[config.mk]
export PLATFORM = asap7
export DESIGN_NAME = motor_cmd_seq
export DESIGN_NICKNAME = d
export VERILOG_FILES = /design/src/rtl/motor_cmd_seq.sv
export SDC_FILE = /design/constraint.sdc
export NUM_CORES = 1
export LEC_CHECK = 0
export ABC_AREA = 1
export BUFFER_PORTS_ARGS = -buffer_cell BUFx2_ASAP7_75t_R
export CAP_MARGIN = 5
export CORE_UTILIZATION = 30
export CORNER = BC
export CTS_BUF_LIST = BUFx4_ASAP7_75t_R BUFx8_ASAP7_75t_R BUFx16f_ASAP7_75t_R
export DETAILED_ROUTE_END_ITERATION = 8
export SYNTH_ARGS = -nofsm -noshare
export SYNTH_HDL_FRONTEND = slang
export SYNTH_SLANG_ARGS = --single-unit
[constraint.sdc]
# times in ps, capacitances in fF
create_clock -name i_clk_100k -period 420 [get_ports i_clk_100k]
set_clock_uncertainty 20 [all_clocks]
set_input_delay 42 -clock i_clk_100k [delete_from_list [all_inputs] [get_ports i_clk_100k]]
set_output_delay 42 -clock i_clk_100k [all_outputs]
set_load 1 [all_outputs]
[src/rtl/motor_cmd_seq.sv]
// Stepper move-command sequencer: queues {dir, pulses} moves, issues them to
// the driver one at a time, supervises the busy handshake and tracks position.
`timescale 1ns/1ps
module motor_cmd_seq #(
    parameter int unsigned FIFO_DEPTH    = 4,
    parameter logic [15:0] START_TIMEOUT = 16'd1000
) (
    input  logic        i_clk_100k,
    input  logic        i_rst_n,
    input  logic        i_cmd_valid,
    input  logic        i_cmd_dir,
    input  logic [23:0] i_cmd_pulses,
    output logic        o_cmd_ready,
    input  logic        i_abort,
    input  logic        i_err_clr,
    output logic        o_start,
    output logic        o_dir,
    output logic [23:0] o_pulses,
    input  logic        i_busy,
    output logic        o_drv_rst,
    output logic        o_done,
    output logic        o_err,
    output logic [4:0]  o_level,
    output logic [31:0] o_position
);

    localparam int unsigned AW = (FIFO_DEPTH > 1) ? $clog2(FIFO_DEPTH) : 1;

    typedef enum logic [2:0] {
        S_IDLE,
        S_ISSUE,
        S_WAIT_BUSY,
        S_WAIT_DONE,
        S_ABORT
    } state_t;

    logic [24:0]   fifo_mem [FIFO_DEPTH];
    logic [AW-1:0] wr_ptr_q, wr_ptr_d;
    logic [AW-1:0] rd_ptr_q, rd_ptr_d;
    logic [4:0]    level_q, level_d;

    state_t        state_q, state_d;
    logic [15:0]   timer_q, timer_d;
    logic          dir_q, dir_d;
    logic [23:0]   pulses_q, pulses_d;
    logic [31:0]   position_q, position_d;
    logic          done_q, done_d;
    logic          err_q, err_d;
    logic          drv_rst_q, drv_rst_d;
    logic          abort_cnt_q, abort_cnt_d;
    logic          alive_q;

    logic          push;
    logic          pop;
    logic          full;
    logic          err_set;
    logic          head_dir;
    logic [23:0]   head_pulses;
    logic [31:0]   pulses_ext;

    assign full        = (level_q == 5'(FIFO_DEPTH));
    assign o_cmd_ready = alive_q & ~full & ~i_abort & (state_q != S_ABORT);
    assign push        = i_cmd_valid & o_cmd_ready;
    assign {head_dir, head_pulses} = fifo_mem[rd_ptr_q];
    assign pulses_ext  = {8'd0, pulses_q};

    always_ff @(posedge i_clk_100k) begin
        if (push) begin
            fifo_mem[wr_ptr_q] <= {i_cmd_dir, i_cmd_pulses};
        end
    end

    // Abort flushes the queue outright; a push offered during abort never handshakes.
    always_comb begin
        wr_ptr_d = wr_ptr_q;
        rd_ptr_d = rd_ptr_q;
        level_d  = level_q;
        if (i_abort) begin
            wr_ptr_d = '0;
            rd_ptr_d = '0;
            level_d  = 5'd0;
        end else begin
            if (push) begin
                wr_ptr_d = wr_ptr_q + AW'(1);
            end
            if (pop) begin
                rd_ptr_d = rd_ptr_q + AW'(1);
            end
            level_d = level_q + {4'd0, push} - {4'd0, pop};
        end
    end

    always_comb begin
        state_d     = state_q;
        timer_d     = timer_q;
        dir_d       = dir_q;
        pulses_d    = pulses_q;
        position_d  = position_q;
        abort_cnt_d = abort_cnt_q;
        done_d      = 1'b0;
        err_set     = 1'b0;
        pop         = 1'b0;
        if (i_abort) begin
            state_d     = S_ABORT;
            abort_cnt_d = 1'b0;
        end else begin
            case (state_q)
                S_IDLE: begin
                    if (level_q != 5'd0) begin
                        pop = 1'b1;
                        // Zero-length moves complete in place; the driver outputs keep the last issue.
                        if (head_pulses == 24'd0) begin
                            done_d = 1'b1;
                        end else begin
                            dir_d    = head_dir;
                            pulses_d = head_pulses;
                            state_d  = S_ISSUE;
                        end
                    end
                end
                S_ISSUE: begin
                    timer_d = 16'd0;
                    state_d = S_WAIT_BUSY;
                end
                S_WAIT_BUSY: begin
                    // The o_start cycle accounts for one count, so o_err rises
                    // START_TIMEOUT cycles after the strobe.
                    timer_d = timer_q + 16'd1;
                    if (i_busy) begin
                        state_d = S_WAIT_DONE;
                    end else if (timer_d == START_TIMEOUT - 16'd1) begin
                        err_set = 1'b1;
                        state_d = S_IDLE;
                    end
                end
                S_WAIT_DONE: begin
                    if (!i_busy) begin
                        position_d = dir_q ? (position_q + pulses_ext) : (position_q - pulses_ext);
                        done_d     = 1'b1;
                        state_d    = S_IDLE;
                    end
                end
                S_ABORT: begin
                    if (abort_cnt_q) begin
                        state_d = S_IDLE;
                    end else begin
                        abort_cnt_d = 1'b1;
                    end
                end
                default: begin
                    state_d = S_IDLE;
                end
            endcase
        end
    end

    always_comb begin
        err_d = err_q;
        if (i_err_clr) begin
            err_d = 1'b0;
        end
        if (err_set) begin
            err_d = 1'b1;
        end
        drv_rst_d = (state_d == S_ABORT);
    end

    always_ff @(posedge i_clk_100k or negedge i_rst_n) begin
        if (!i_rst_n) begin
            state_q     <= S_IDLE;
            wr_ptr_q    <= '0;
            rd_ptr_q    <= '0;
            level_q     <= 5'd0;
            timer_q     <= 16'd0;
            dir_q       <= 1'b0;
            pulses_q    <= 24'd0;
            position_q  <= 32'd0;
            done_q      <= 1'b0;
            err_q       <= 1'b0;
            drv_rst_q   <= 1'b1;
            abort_cnt_q <= 1'b0;
            alive_q     <= 1'b0;
        end else begin
            state_q     <= state_d;
            wr_ptr_q    <= wr_ptr_d;
            rd_ptr_q    <= rd_ptr_d;
            level_q     <= level_d;
            timer_q     <= timer_d;
            dir_q       <= dir_d;
            pulses_q    <= pulses_d;
            position_q  <= position_d;
            done_q      <= done_d;
            err_q       <= err_d;
            drv_rst_q   <= drv_rst_d;
            abort_cnt_q <= abort_cnt_d;
            alive_q     <= 1'b1;
        end
    end

    assign o_start    = (state_q == S_ISSUE);
    assign o_dir      = dir_q;
    assign o_pulses   = pulses_q;
    assign o_done     = done_q;
    assign o_err      = err_q;
    assign o_drv_rst  = drv_rst_q;
    assign o_level    = level_q;
    assign o_position = position_q;

endmodule
==> flow_results.org, run 1 <==
** Status
- Outcome :: finished clean

** Floorplan
- Floorplan die width :: 27.47 µm
- The die covers 754.5 µm².
- The core region is 645.5 µm².
- Measured along the y axis, the die boundary spans 27.47 µm.
- Site Rows :: 94
- Initial Utilization :: 0.3015
- In this run the count of I/O pins placed on the die edge is 98.

** Power
- Of the total power, combinational logic draws 0.633.
- Power Total :: 4.699 mW
- Internal power comes to 2.446 mW.
- Flop pwr share :: 0.211
- In this run the power spent charging and discharging nets is 2.253 mW.
- Of the total power, the share spent switching nets is 0.4795.
- IR analysis of the VDD net gives a maximum drop of 7.680 mV.
- In this run the static leakage power is 136.6 nW.
- In this run the power density over the cells is 20960 nW/µm².
- Clock power frac :: 0.156

** STA
- Final worst-path cycle share :: 0.9152
- Setup repair after global routing missed its margin :: false
- Slew of the pin with the lowest slew margin :: 177.2 ps
- Final critical path time including I/O delays and setup :: 384.4 ps
- Relative max-transition margin :: 0.4463
- Hold violation count in the final report :: 0
- Setup TNS :: 0 ps
- Setup Viol. Count Final :: 0
- The number of slew-limit violations in the final report came to 0.
- Based on the critical path, the design can be clocked at up to 2.602 GHz.

** Hold path
- Class of the worst hold path :: input pin to register
- Worst hold endpoint :: fifo_mem[1][19]
- The worst hold path was traced through 4 stages.
- In this run the most critical hold path is launched from i_cmd_pulses[19].

** Finish
- The area growth from synthesis to layout is 15.20%.
- The finished layout holds 2094 standard cells, fillers aside.
- In the final design database the tool counted 1878 nets.
- Highest-count cells in the layout ignoring fill and taps :: NAND2x1 (270), BUFx2 (205), INVx1 (186)
- Ratio of cells with drive above 1 in the final layout :: 0.2756
- Filler cell count in the final layout :: 3150
- The number of antenna diodes in the final layout is 0.
- Registers take 63.28 µm².
- Summing all multi-input logic gate instances after layout gives 117.0 µm².
- Leaving out fill and tap cells, the most frequent cell in the layout is NAND2x1.

** Synth
- Sequential cell area fraction in the yosys report :: 0.3251
- Cells after Synth :: 1581
- Averaged over all synthesized cells, the footprint is 0.1231 µm².
- Of all flip-flops after synthesis, the portion carrying an async set or reset was 0.4737.
- After synthesis the netlist holds a flip-flop and latch count of 190.
- Count of cell types in the netlist :: 39
- In this run the cell area of the synthesized design comes to 194.6 µm².
- For this run, the number of Yosys warnings is 1.
- Most frequently used flop master after synthesis :: DFFHQNx1

** Route
- Number of design rule violations left after detail routing :: 0
- Detail-routed via count per cell :: 6.630
- The detail route stage leaves a number of antenna-violating nets equal to 0.
- Via count :: 13884
- In this run, the number of DRC markers left after iteration 0 of detailed routing was 183.
- Post-Route WL :: 4.295 mm
- First drt pass iteration count :: 3
- Detail-routed net length per standard cell :: 2.051 µm

** Clocking
- Count of H-tree levels built during CTS :: 4
- CTS max path bufs :: 2
- TritonCTS built the clock tree.
- Clock insertion delay at the later pin of the skew report :: 64 ps
- After clock tree synthesis, the repair step resized 0 gates.
- Clk slew on worst S/H paths :: 12 ps
- Master cell of the clock root buffer :: BUFx8
- Number of buffers created by CTS :: 17
- Clock sinks :: 190

** Job
- Max-cap violations in this run came to 0.

** Worst setup path
- The worst setup path is of the register to register kind.
- Along the worst path, the maximum fanout reaches 10.
- Setup slack on the worst flop-to-flop path :: 36 ps
- The signal on the critical path passes through NAND2x2 -> NOR2x1 -> NAND2x1 -> OAI21x1 -> NAND2x1 -> NAND2x1 -> AOI21x1 -> NOR2x1 -> NOR2x1 -> NAND2x2 -> NOR2x1 -> NAND2x2 -> NOR2x1 -> NOR3x1 -> OAI21x1 -> NAND2x1.
- The worst register-to-register path begins at o_pulses[1].
- Reg-to-reg endpoint :: o_position[31]
- Depth of the most critical reg-to-reg path :: 16
- Among all stages on the critical path, the largest delay is contributed by DFFASRHQNx1.
- STA classifies the critical path startpoint as a register.
- Data on the critical path arrives at its endpoint at 409 ps.
- Data required time at the worst endpoint :: 445 ps
- By instance count, the cell type seen most on the critical path is NOR2x1.
- For this run, the slowest stage of the critical path takes 58 ps.
- Critical path endpoint category :: register

** Global route
- The total overflow left after global routing is 0.
- The via count of the first global-routing pass was 12679.
- Entering global routing, the biggest net connects 53 pins.
- Across every metal layer, demand over resource in global routing totals 0.06982.
- Wire length of the first global-routing pass :: 6.724 mm

** Placement
- # placed instances :: 1954
- Routability-driven placement finished with a final weighted congestion of 0.5832.
- Buffers placed on the I/O ports in this run total 97.
- Placed wire-length estimate :: 3.342 mm
==> kinds of logic (layout without fill, tap and decap cells) <==
logic type | after synthesis | after routing | synth area share
DFF | 190 | 190 | 0.3251
adders and majority gates | 3 | 3 | 0.002772
xor gates and xnor gates | 59 | 59 | 0.04877
and+or+nand+nor | 578 | 578 | 0.2901
other | 1 | 91 | 0.0002248
AOI/OAI and AO/OA | 484 | 484 | 0.2594
buffers and inverters | 266 | 453 | 0.07357
==> power groups by stage <==
stage               sequential (mW)  clock [mW]  combinational [mW]
finish                        0.993       0.731                2.97
global route                   1.00       0.764                3.12
CTS                           0.993       0.742                2.99
detailed placement             1.01           0                2.95
global placement               1.01           0                2.93
floorplan                     0.960           0                2.68
==> final cells by class <==
cell class	count	area share
multi-input combinational	1124	0.5218
timing repair buffer	225	0.07550
tie	91	0.01775
inverter	196	0.03889
tap	236	0.03070
clock inverter	9	0.006113
clock buffer	23	0.02705
sequential	190	0.2822
==> synth_stat cells, drive strengths merged, types with 9 or more instances <==
master,number,area [µm²]
OAI21,90,10.50
NOR2,156,14.75
AO21,158,13.84
AOI21,105,12.25
BUF,70,5.599
AND3,44,3.849
AND2,23,2.070
NAND3,23,3.820
OR4,9,0.9185
OA21,112,11.43
INV,196,8.719
XOR2,55,8.850
NAND2,291,26.68
DFFASRHQN,90,34.12
NOR3,19,3.178
DFFHQN,100,29.16
==> stage by stage <==
| stage | util | instance area, µm² | hold WS [ps] | setup slack, ps |
|---|---|---|---|---|
| final | 0.3473 | 224.2 | 4.337 | 35.61 |
| after global routing | 0.3473 | 224.2 | 2.029 | 19.03 |
| after CTS | 0.3473 | 224.2 | 1.932 | 32.65 |
| after floorplan | - | 198.6 | -3.792 | 69.77 |
| after detailed placement | 0.3236 | 208.9 | 19.66 | 42.42 |
| after global placement | 0.3236 | 208.9 | 18.88 | 46.30 |
==> per-layer routing <==
layer	GRT usage	wire length, µm	part of all wire	vias up
M7	0	0	0	-
M6	0	0	0	0
M4	0.01421	242	0.056	114
M1	-	-	-	5538
M2	0.1620	1758	0.41	7728
M3	0.1456	2188	0.51	504
M5	0.01654	104	0.024	0
==> state kept, by name, summed over array words and instances (netlist names) <==
signal,flops
abort_cnt_q,1
alive_q,1
fifo_mem,100
o_dir,1
o_done,1
o_drv_rst,1
o_err,1
o_level,5
o_position,32
o_pulses,24
rd_ptr_q,2
state_q,3
timer_q,16
wr_ptr_q,2
==> worst max path at each step <==
| stage | start | to | slack [ps] |
|---|---|---|---|
| 2_1_floorplan | o_pulses[0] | o_position[16] | 70 |
| 3_3_place_gp | o_pulses[0] | o_position[28] | 46 |
| 3_5_place_dp | o_pulses[1] | o_position[31] | 42 |
| 4_1_cts | o_pulses[0] | o_position[31] | 33 |
| 5_1_grt | o_pulses[0] | o_position[31] | 19 |
| 6_report | o_pulses[1] | o_position[31] | 36 |
==> critical path: cells and delay by family, from the launching register on <==
family / cells / cell delay [ps]
compound gates: 3 / 60
simple gates: 13 / 222
flops: 1 / 58
==> repair_timing <==
action | 4_1_cts | 5_1_grt
endpoints found under the setup margin | 0 | 0
hold buffers | 108 | 0
endpoints found under the hold margin | 135 | 0
setup buffers | 0 | 0
Note: power is estimated with default switching activity, not from simulation.
==> run 2: changes to the inputs <==
clock period = 410 ps   (was 420 ps; I/O delays follow)
==> flow_results.org, run 2 (synthesis results as in run 1) <==
** STA
- Worst Hold Slack :: -1.189 ps (-5.526 ps)
- Final critical path time including I/O delays and setup :: 390.8 ps (+6.420 ps)
- The number of failing hold endpoints at the final stage is 1 (+1).
- Highest attainable clock frequency :: 2.559 GHz (-1.6%)
- Slew of the pin with the lowest slew margin :: 204.7 ps (+27.46 ps)
- The post-route clock period utilization is 0.9532 (+0.03798).
- The relative max-transition margin is 0.3605 (-0.08582).
- Setup repair after global routing missed its margin :: false
- Setup slack of the critical path after layout :: 19.19 ps (-16.42 ps)
- Setup Viol. Count Final :: 0 (unchanged)
- The summed negative setup slack over all endpoints is 0 ps (unchanged).
- The number of slew-limit violations in the final report is 0 (unchanged).

** Worst setup path
- The worst endpoint required time was 432 ps (-13 ps).
- Buffer and inverter count on the worst path :: 0 (unchanged)
- The startpoint identified for the worst register-to-register timing path is o_pulses[8].
- The endpoint identified for the worst register-to-register timing path is o_position[20].
- Critical path endpoint category :: register
- The minimum setup slack among reg-to-reg paths is 19 ps (-16 ps).
- The cell depth of the worst setup path was 15 (-1).
- For this design, the slowest cell found on the critical path is DFFASRHQNx1.
- The depth of the worst register-to-register path was 15 (-1).
- CP Launch Type :: register
- Broken down by cell family, the worst path's largest delay share belongs to simple AND/OR/NAND/NOR gates.
- Most repeated library cell on the critical path :: NAND2x1
- The critical path goes through NAND2x1 -> NOR2x1 -> NAND2x1 -> OAI21x1 -> NAND2x1 -> NAND2x1 -> AOI21x1 -> NOR2x1 -> NAND2x1 -> NOR2x1 -> NAND2x1 -> NAND2x1 -> AO21x1 -> XOR2x2 -> AOI21x1.
- The arrival time reported for the critical path endpoint was 413 ps (+4 ps).
- The maximum net fanout on the critical path was 10 (unchanged).
- The delay contributed by the slowest stage of the critical path is 60 ps (+2 ps).
- The critical path in this run is classified as register to register.

** Finish
- N_diodes :: 0 (unchanged)
- Layout area overhead :: 15.61%
- Sequential Area :: 63.28 µm² (unchanged)
- The flip-flop count of the largest register, all copies and words added is 100 (unchanged).
- Finished Core Util :: 0.3486 (+0.001243)
- Highest-count cells in the layout ignoring fill and taps :: NAND2x1 (270), BUFx2 (208), INVx1 (186)
- Multi-input logic area :: 117.0 µm² (unchanged)
- The library cell used most frequently in the layout, excluding fill and tap cells, is NAND2x1.
- Reg with most FFs :: fifo_mem
- Design Area, Final :: 225.0 µm² (+0.36%)
- Filler cell count in the final layout :: 3167 (+0.54%)
- Ratio of cells with drive above 1 in the final layout :: 0.2760 (+0.0003897)
- Net total in the final layout :: 1879 (+0.053%)

** Power
- Worst vdd ir :: 7.424 mV (-3.3%)
- The power per cell area came to 21450 nW/µm² (+2.3%).
- Cell leakage power :: 136.8 nW (+0.11%)
- Power Total :: 4.826 mW (+2.7%)

** Placement
- The post-DP HPWL is 3.300 mm (-1.3%).
- Pre-CTS setup slack :: 29.62 ps (-12.80 ps)
- Port Buf Inserts :: 97 (unchanged)
- Gp weighted congestion :: 0.5622 (-3.6%)
- Cell Area, Placed :: 208.9 µm² (unchanged)

** Floorplan
- Total die area :: 754.5 µm² (unchanged)
- Floorplan die width :: 27.47 µm (unchanged)
- The overall die height came to 27.47 µm (unchanged).
- Core area :: 645.5 µm² (unchanged)
- The number of placement rows came to 94 (unchanged).
- Initial Utilization :: 0.3015 (unchanged)
- Number of primary I/O pins :: 98 (unchanged)

** Global route
- The largest net degree at the start of global routing came to 91 (+72%).
- The total routing usage reported by global routing was 0.06956 (-0.0002557).
- Gr ovfl total :: 0 (unchanged)
- Via count of the first global-routing pass :: 12874 (+1.5%)
- Wire length of the first global-routing pass :: 6.683 mm (-0.61%)

** Route
- M4 Routed Length :: 264 µm (+9.1%)
- The total wire length after detailed routing was 4.298 mm (about the same).
- The M3 layer wire length in the routed design came to 2.181 mm (-0.32%).
- The M2 layer wirelength in the final routing was 1.744 mm (-0.80%).
- Via count :: 13976 (+0.66%)
- First drt pass iteration count :: 4 (+1)
- The number of DRC markers in iteration 0 was 188 (+2.7%).
- The antenna violation net count after detailed routing was 0 (unchanged).
- The routed via count divided by cell count came to 6.671 (+0.61%).
- Number of design rule violations left after detail routing :: 0 (unchanged)
- The detailed-route wire length per cell was 2.052 µm (about the same).

** Clocking
- Clock sinks :: 190 (unchanged)
- The number of H-tree levels was 4 (unchanged).
- In this run the clock root is driven by a BUFx8.
- TritonCTS built the clock tree.
- Clk slew on worst S/H paths :: 15 ps (+4 ps)
- Clock insertion delay at the later pin of the skew report :: 67 ps (+2 ps)
- The maximum number of buffers from clock root to sink is 2 (unchanged).
- The number of buffers created by CTS is 17 (unchanged).
- The number of gates resized after cts is 0 (unchanged).

** Status
- The run finished, with violations left.
- The final reports fail on hold timing.

** Hold path
- Class of the worst hold path :: input pin to asynchronous set/reset pin

** Job
- The max-cap check violation count was 0 (unchanged).
[run 2: changes by cell type in the layout (fill, tap and decap cells not counted), sizes merged]
cell	previous run	this run
BUF	248	244
CKINVDC	2	5
INV	203	205
[run 2: metal layers]
| layer | part of all wire | GRT usage |
|---|---|---|
| M4 | 0.061 | 0.01573 |
| M2 | 0.41 | 0.1608 |
| M6 | 0 | 0 |
| M5 | 0.025 | 0.01754 |
| M3 | 0.51 | 0.1436 |
| M7 | 0 | 0 |
[run 2: worst max path at each step]
stage / startpoint / endpoint / slack (ps)
2_1_floorplan: o_pulses[0] / o_position[16] / 60
3_3_place_gp: o_pulses[8] / o_position[31] / 35
3_5_place_dp: o_pulses[0] / o_position[20] / 30
4_1_cts: o_pulses[0] / o_position[20] / 23
5_1_grt: o_pulses[8] / o_position[20] / 10
6_report: o_pulses[8] / o_position[20] / 19
[run 2: stage by stage]
step | instances | hold slack, ps
2_1_floorplan | 1671 | -4.792
3_3_place_gp | 1952 | 18.66
3_5_place_dp | 1952 | 19.21
4_1_cts | 2092 | 0.3572
5_1_grt | 2095 | 4.500
6_report | 2095 | -1.189
[run 2: where the power goes]
part | switching [mW] | internal (mW) | leakage (nW)
Sequential | 0.170 | 0.850 | 23.0
Combinational | 1.83 | 1.22 | 107
Clock | 0.339 | 0.414 | 6.82
Total | 2.34 | 2.49 | 137
[run 2: cell type report]
type / count / share of cell area
Clock buffer: 18 / 0.02436
Tap cell: 236 / 0.03059
Clock inverter: 14 / 0.01128
Inverter: 196 / 0.03875
Sequential cell: 190 / 0.2812
Tie cell: 91 / 0.01769
Multi-Input combinational cell: 1124 / 0.5199
Timing Repair Buffer: 226 / 0.07621
[run 2: repair_timing]
item	CTS	global route
hold endpoints to repair	194	8
hold buffers	108	3
setup buffers	0	0
[run 2: tightest hold or removal path, delay by kind of cell]
| family | cells | cell delay (ps) |
|---|---|---|
| buf+inv | 4 | 55 |
==> run 3: changes to the inputs <==
CELL_PAD_IN_SITES_DETAIL_PLACEMENT = 1   (was default)
CELL_PAD_IN_SITES_GLOBAL_PLACEMENT = 1   (was default)
PLACE_DENSITY_LB_ADDON = 0.1   (was default)
RECOVER_POWER = 25   (was default)
==> flow_results.org, run 3 (synthesis results as in run 1) <==
** Status
- The run finished with clean final reports.

** Global route
- The largest net degree at the start of global routing is 52 (-43%).
- The global-route wire length before repair was 7.445 mm (+11%).
- Aggregate global-route resource usage :: 0.07921 (+0.009643)
- M4 track demand over resource :: 0.01674 (+0.001015)
- The M2 capacity usage during global routing was 0.1846 (+0.02377).
- In this run the most used layer during global routing was M2.
- The overall overflow remaining after global route came to 0 (unchanged).
- M3 usage in global routing :: 0.1664 (+0.02284)
- The via count of the first global-routing pass is 13249 (+2.9%).

** STA
- The post-route worst hold slack is 3.480 ps (+4.669 ps).
- Setup repair after global routing missed its margin :: false
- The post-route clock period utilization is 0.9470 (-0.006157).
- Final critical path time including I/O delays and setup :: 388.3 ps (-2.524 ps)
- The summed negative setup slack over all endpoints is 0 ps (unchanged).
- The number of slew-limit violations in the final report is 0 (unchanged).
- The relative max-transition margin was 0.3977 (+0.03729).
- The number of failing hold endpoints at the final stage was 0 (-1).
- The pin slew with the least headroom to its limit is 192.7 ps (-11.93 ps).
- Highest attainable clock frequency :: 2.575 GHz (+0.65%)
- Setup Viol. Count Final :: 0 (unchanged)

** Worst setup path
- By instance count, the cell type seen most on the critical path is NAND2x1.
- Worst setup path category :: register to register
- On the critical path, the stage with the largest delay is an instance of DFFASRHQNx1.
- STA classifies the critical path startpoint as a register.
- Traced cell by cell, the critical path runs through NAND2x2 -> NOR2x1 -> NAND2x1 -> OAI21x1 -> NAND2x1 -> NAND2x1 -> AOI21x1 -> NOR2x1 -> NAND2x1 -> NOR2x1 -> NAND2x1 -> NAND2x1 -> AO21x1 -> XOR2x2 -> AOI21x1.
- Peak fanout along the critical path :: 10 (unchanged)
- Critical path endpoint category :: register
- Data required time at the worst endpoint :: 434 ps (+2 ps)
- On the critical path the largest part of the delay comes from simple AND/OR/NAND/NOR gates.
- The delay contributed by the slowest stage of the critical path came to 58 ps (-2 ps).
- Arrival time of the worst setup path :: 412 ps (about the same)
- The buffering stage count on the worst path with inverters included came to 0 (unchanged).

** Power
- The power after layout was 4.902 mW (+1.6%).
- Worst vdd ir :: 5.403 mV (-27%)
- Cell leakage power :: 137.9 nW (+0.83%)
- The power per cell area came to 21710 nW/µm² (+1.2%).

** Route
- The via total after detailed routing was 13940 (-0.26%).
- Detail-routed via count per cell :: 6.613 (-0.87%)
- The total wire length after detailed routing came to 4.874 mm (+13%).
- The antenna violation net count after detailed routing was 0 (unchanged).
- First drt pass iteration count :: 3 (-1)
- The number of DRC markers in iteration 0 was 186 (-1.1%).
- Detail-routed net length per standard cell :: 2.312 µm (+13%)
- The number of remaining DRC errors is 0 (unchanged).

** Finish
- The flip-flop count of the largest register, all copies and words added was 100 (unchanged).
- Reg with most FFs :: fifo_mem
- Leaving out fill and tap cells, the most frequent cell in the layout is NAND2x1.
- Highest-count cells in the layout ignoring fill and taps :: NAND2x1 (270), BUFx2 (216), INVx1 (186)
- N_diodes :: 0 (unchanged)
- Net total in the final layout :: 1892 (+0.69%)
- The area growth from synthesis to layout is 16.02%.
- The share of cells above drive strength 1 was 0.2810 (+0.005028).

** Clocking
- The number of buffers created by CTS was 17 (unchanged).
- The maximum number of buffers from clock root to sink is 2 (unchanged).
- Clk slew on worst S/H paths :: 14 ps (about the same)
- Clock sinks :: 190 (unchanged)
- The cell sitting at the root of the clock tree is a BUFx8.
- Count of H-tree levels built during CTS :: 4 (unchanged)
- Clock insertion delay at the later pin of the skew report :: 71 ps (+4 ps)
- TritonCTS built the clock tree.

** Floorplan
- The initial standard-cell utilization of the core was 0.3015 (unchanged).
- The die footprint is 754.5 µm² (unchanged).
- The die width is 27.47 µm (unchanged).
- Core area :: 645.5 µm² (unchanged)
- The I/O pin count was 98 (unchanged).
- Site Rows :: 94 (unchanged)
- Die Span Y :: 27.47 µm (unchanged)

** Hold path
- Class of the worst hold path :: input pin to register

** Placement
- Port Buf Inserts :: 97 (unchanged)
- Gp weighted congestion :: 0.5590 (-0.57%)
- The post-DP HPWL came to 3.742 mm (+13%).

** Job
- The max-cap check violation count was 0 (unchanged).
## run 3: worst paths after layout
| path | start | end | slack [ps] | cells after the start |
|---|---|---|---|---|
| max in group asynchronous | i_rst_n | o_pulses[11] | 268 | 4 |
| hold / removal | i_cmd_pulses[23] | fifo_mem[2][23] | 3 | 5 |
| hold reg to reg | fifo_mem[3][18] | fifo_mem[3][18] | 25 | 2 |
| setup / recovery | o_pulses[0] | o_position[20] | 22 | 15 |
| setup reg to reg | o_pulses[0] | o_position[20] | 22 | 15 |
| min in group asynchronous | i_rst_n | timer_q[11] | 4 | 3 |
## run 3: worst reg2reg max path, stage by stage (launching register included)
cell         delay [ps]
DFFASRHQNx1          58
NAND2x2              26
NOR2x1               24
NAND2x1              16
OAI21x1              34
NAND2x1              29
NAND2x1              14
AOI21x1              21
NOR2x1               21
NAND2x1              20
NOR2x1               14
NAND2x1              15
NAND2x1               8
AO21x1               20
XOR2x2               22
AOI21x1               8
## run 3: layer usage
metal / share of wire / vias to the layer above / wire length [µm]
M1: - / 5565 / -
M2: 0.44 / 7993 / 2160
M3: 0.51 / 287 / 2464
M4: 0.032 / 95 / 155
M5: 0.019 / 0 / 93
M6: 0 / 0 / 0
M7: 0 / - / 0
## run 3: cell type report
type	instances	area, µm²
clock inverter	12	1.808
fill	3907	419.7
inverter	196	8.719
clock buffer	20	5.978
sequential	190	63.28
tap	236	6.882
tie	91	3.980
timing repair buffer	239	18.17
multi-input combinational	1124	117.0
## run 3: where the power goes
group	internal [mW]	switching [mW]
combinational	1.24	1.87
clock	0.442	0.338
sequential	0.850	0.166
## run 3: per-stage QoR
step,util,cell area [µm²],worst slack [ps],instances
after detailed placement,0.3248,209.6,24.66,1960
after global placement,0.3248,209.6,30.80,1960
after CTS,0.3499,225.9,17.77,2108
after floorplan,-,198.6,59.77,1671
after global routing,0.3498,225.8,0.8570,2108
final,0.3498,225.8,21.72,2108
## run 3: what timing repair did
action | in CTS | in global routing
setup buffers | 0 | 0
hold buffers | 116 | 0
hold endpoints to repair | 136 | 0
gates resized for setup | 0 | 0
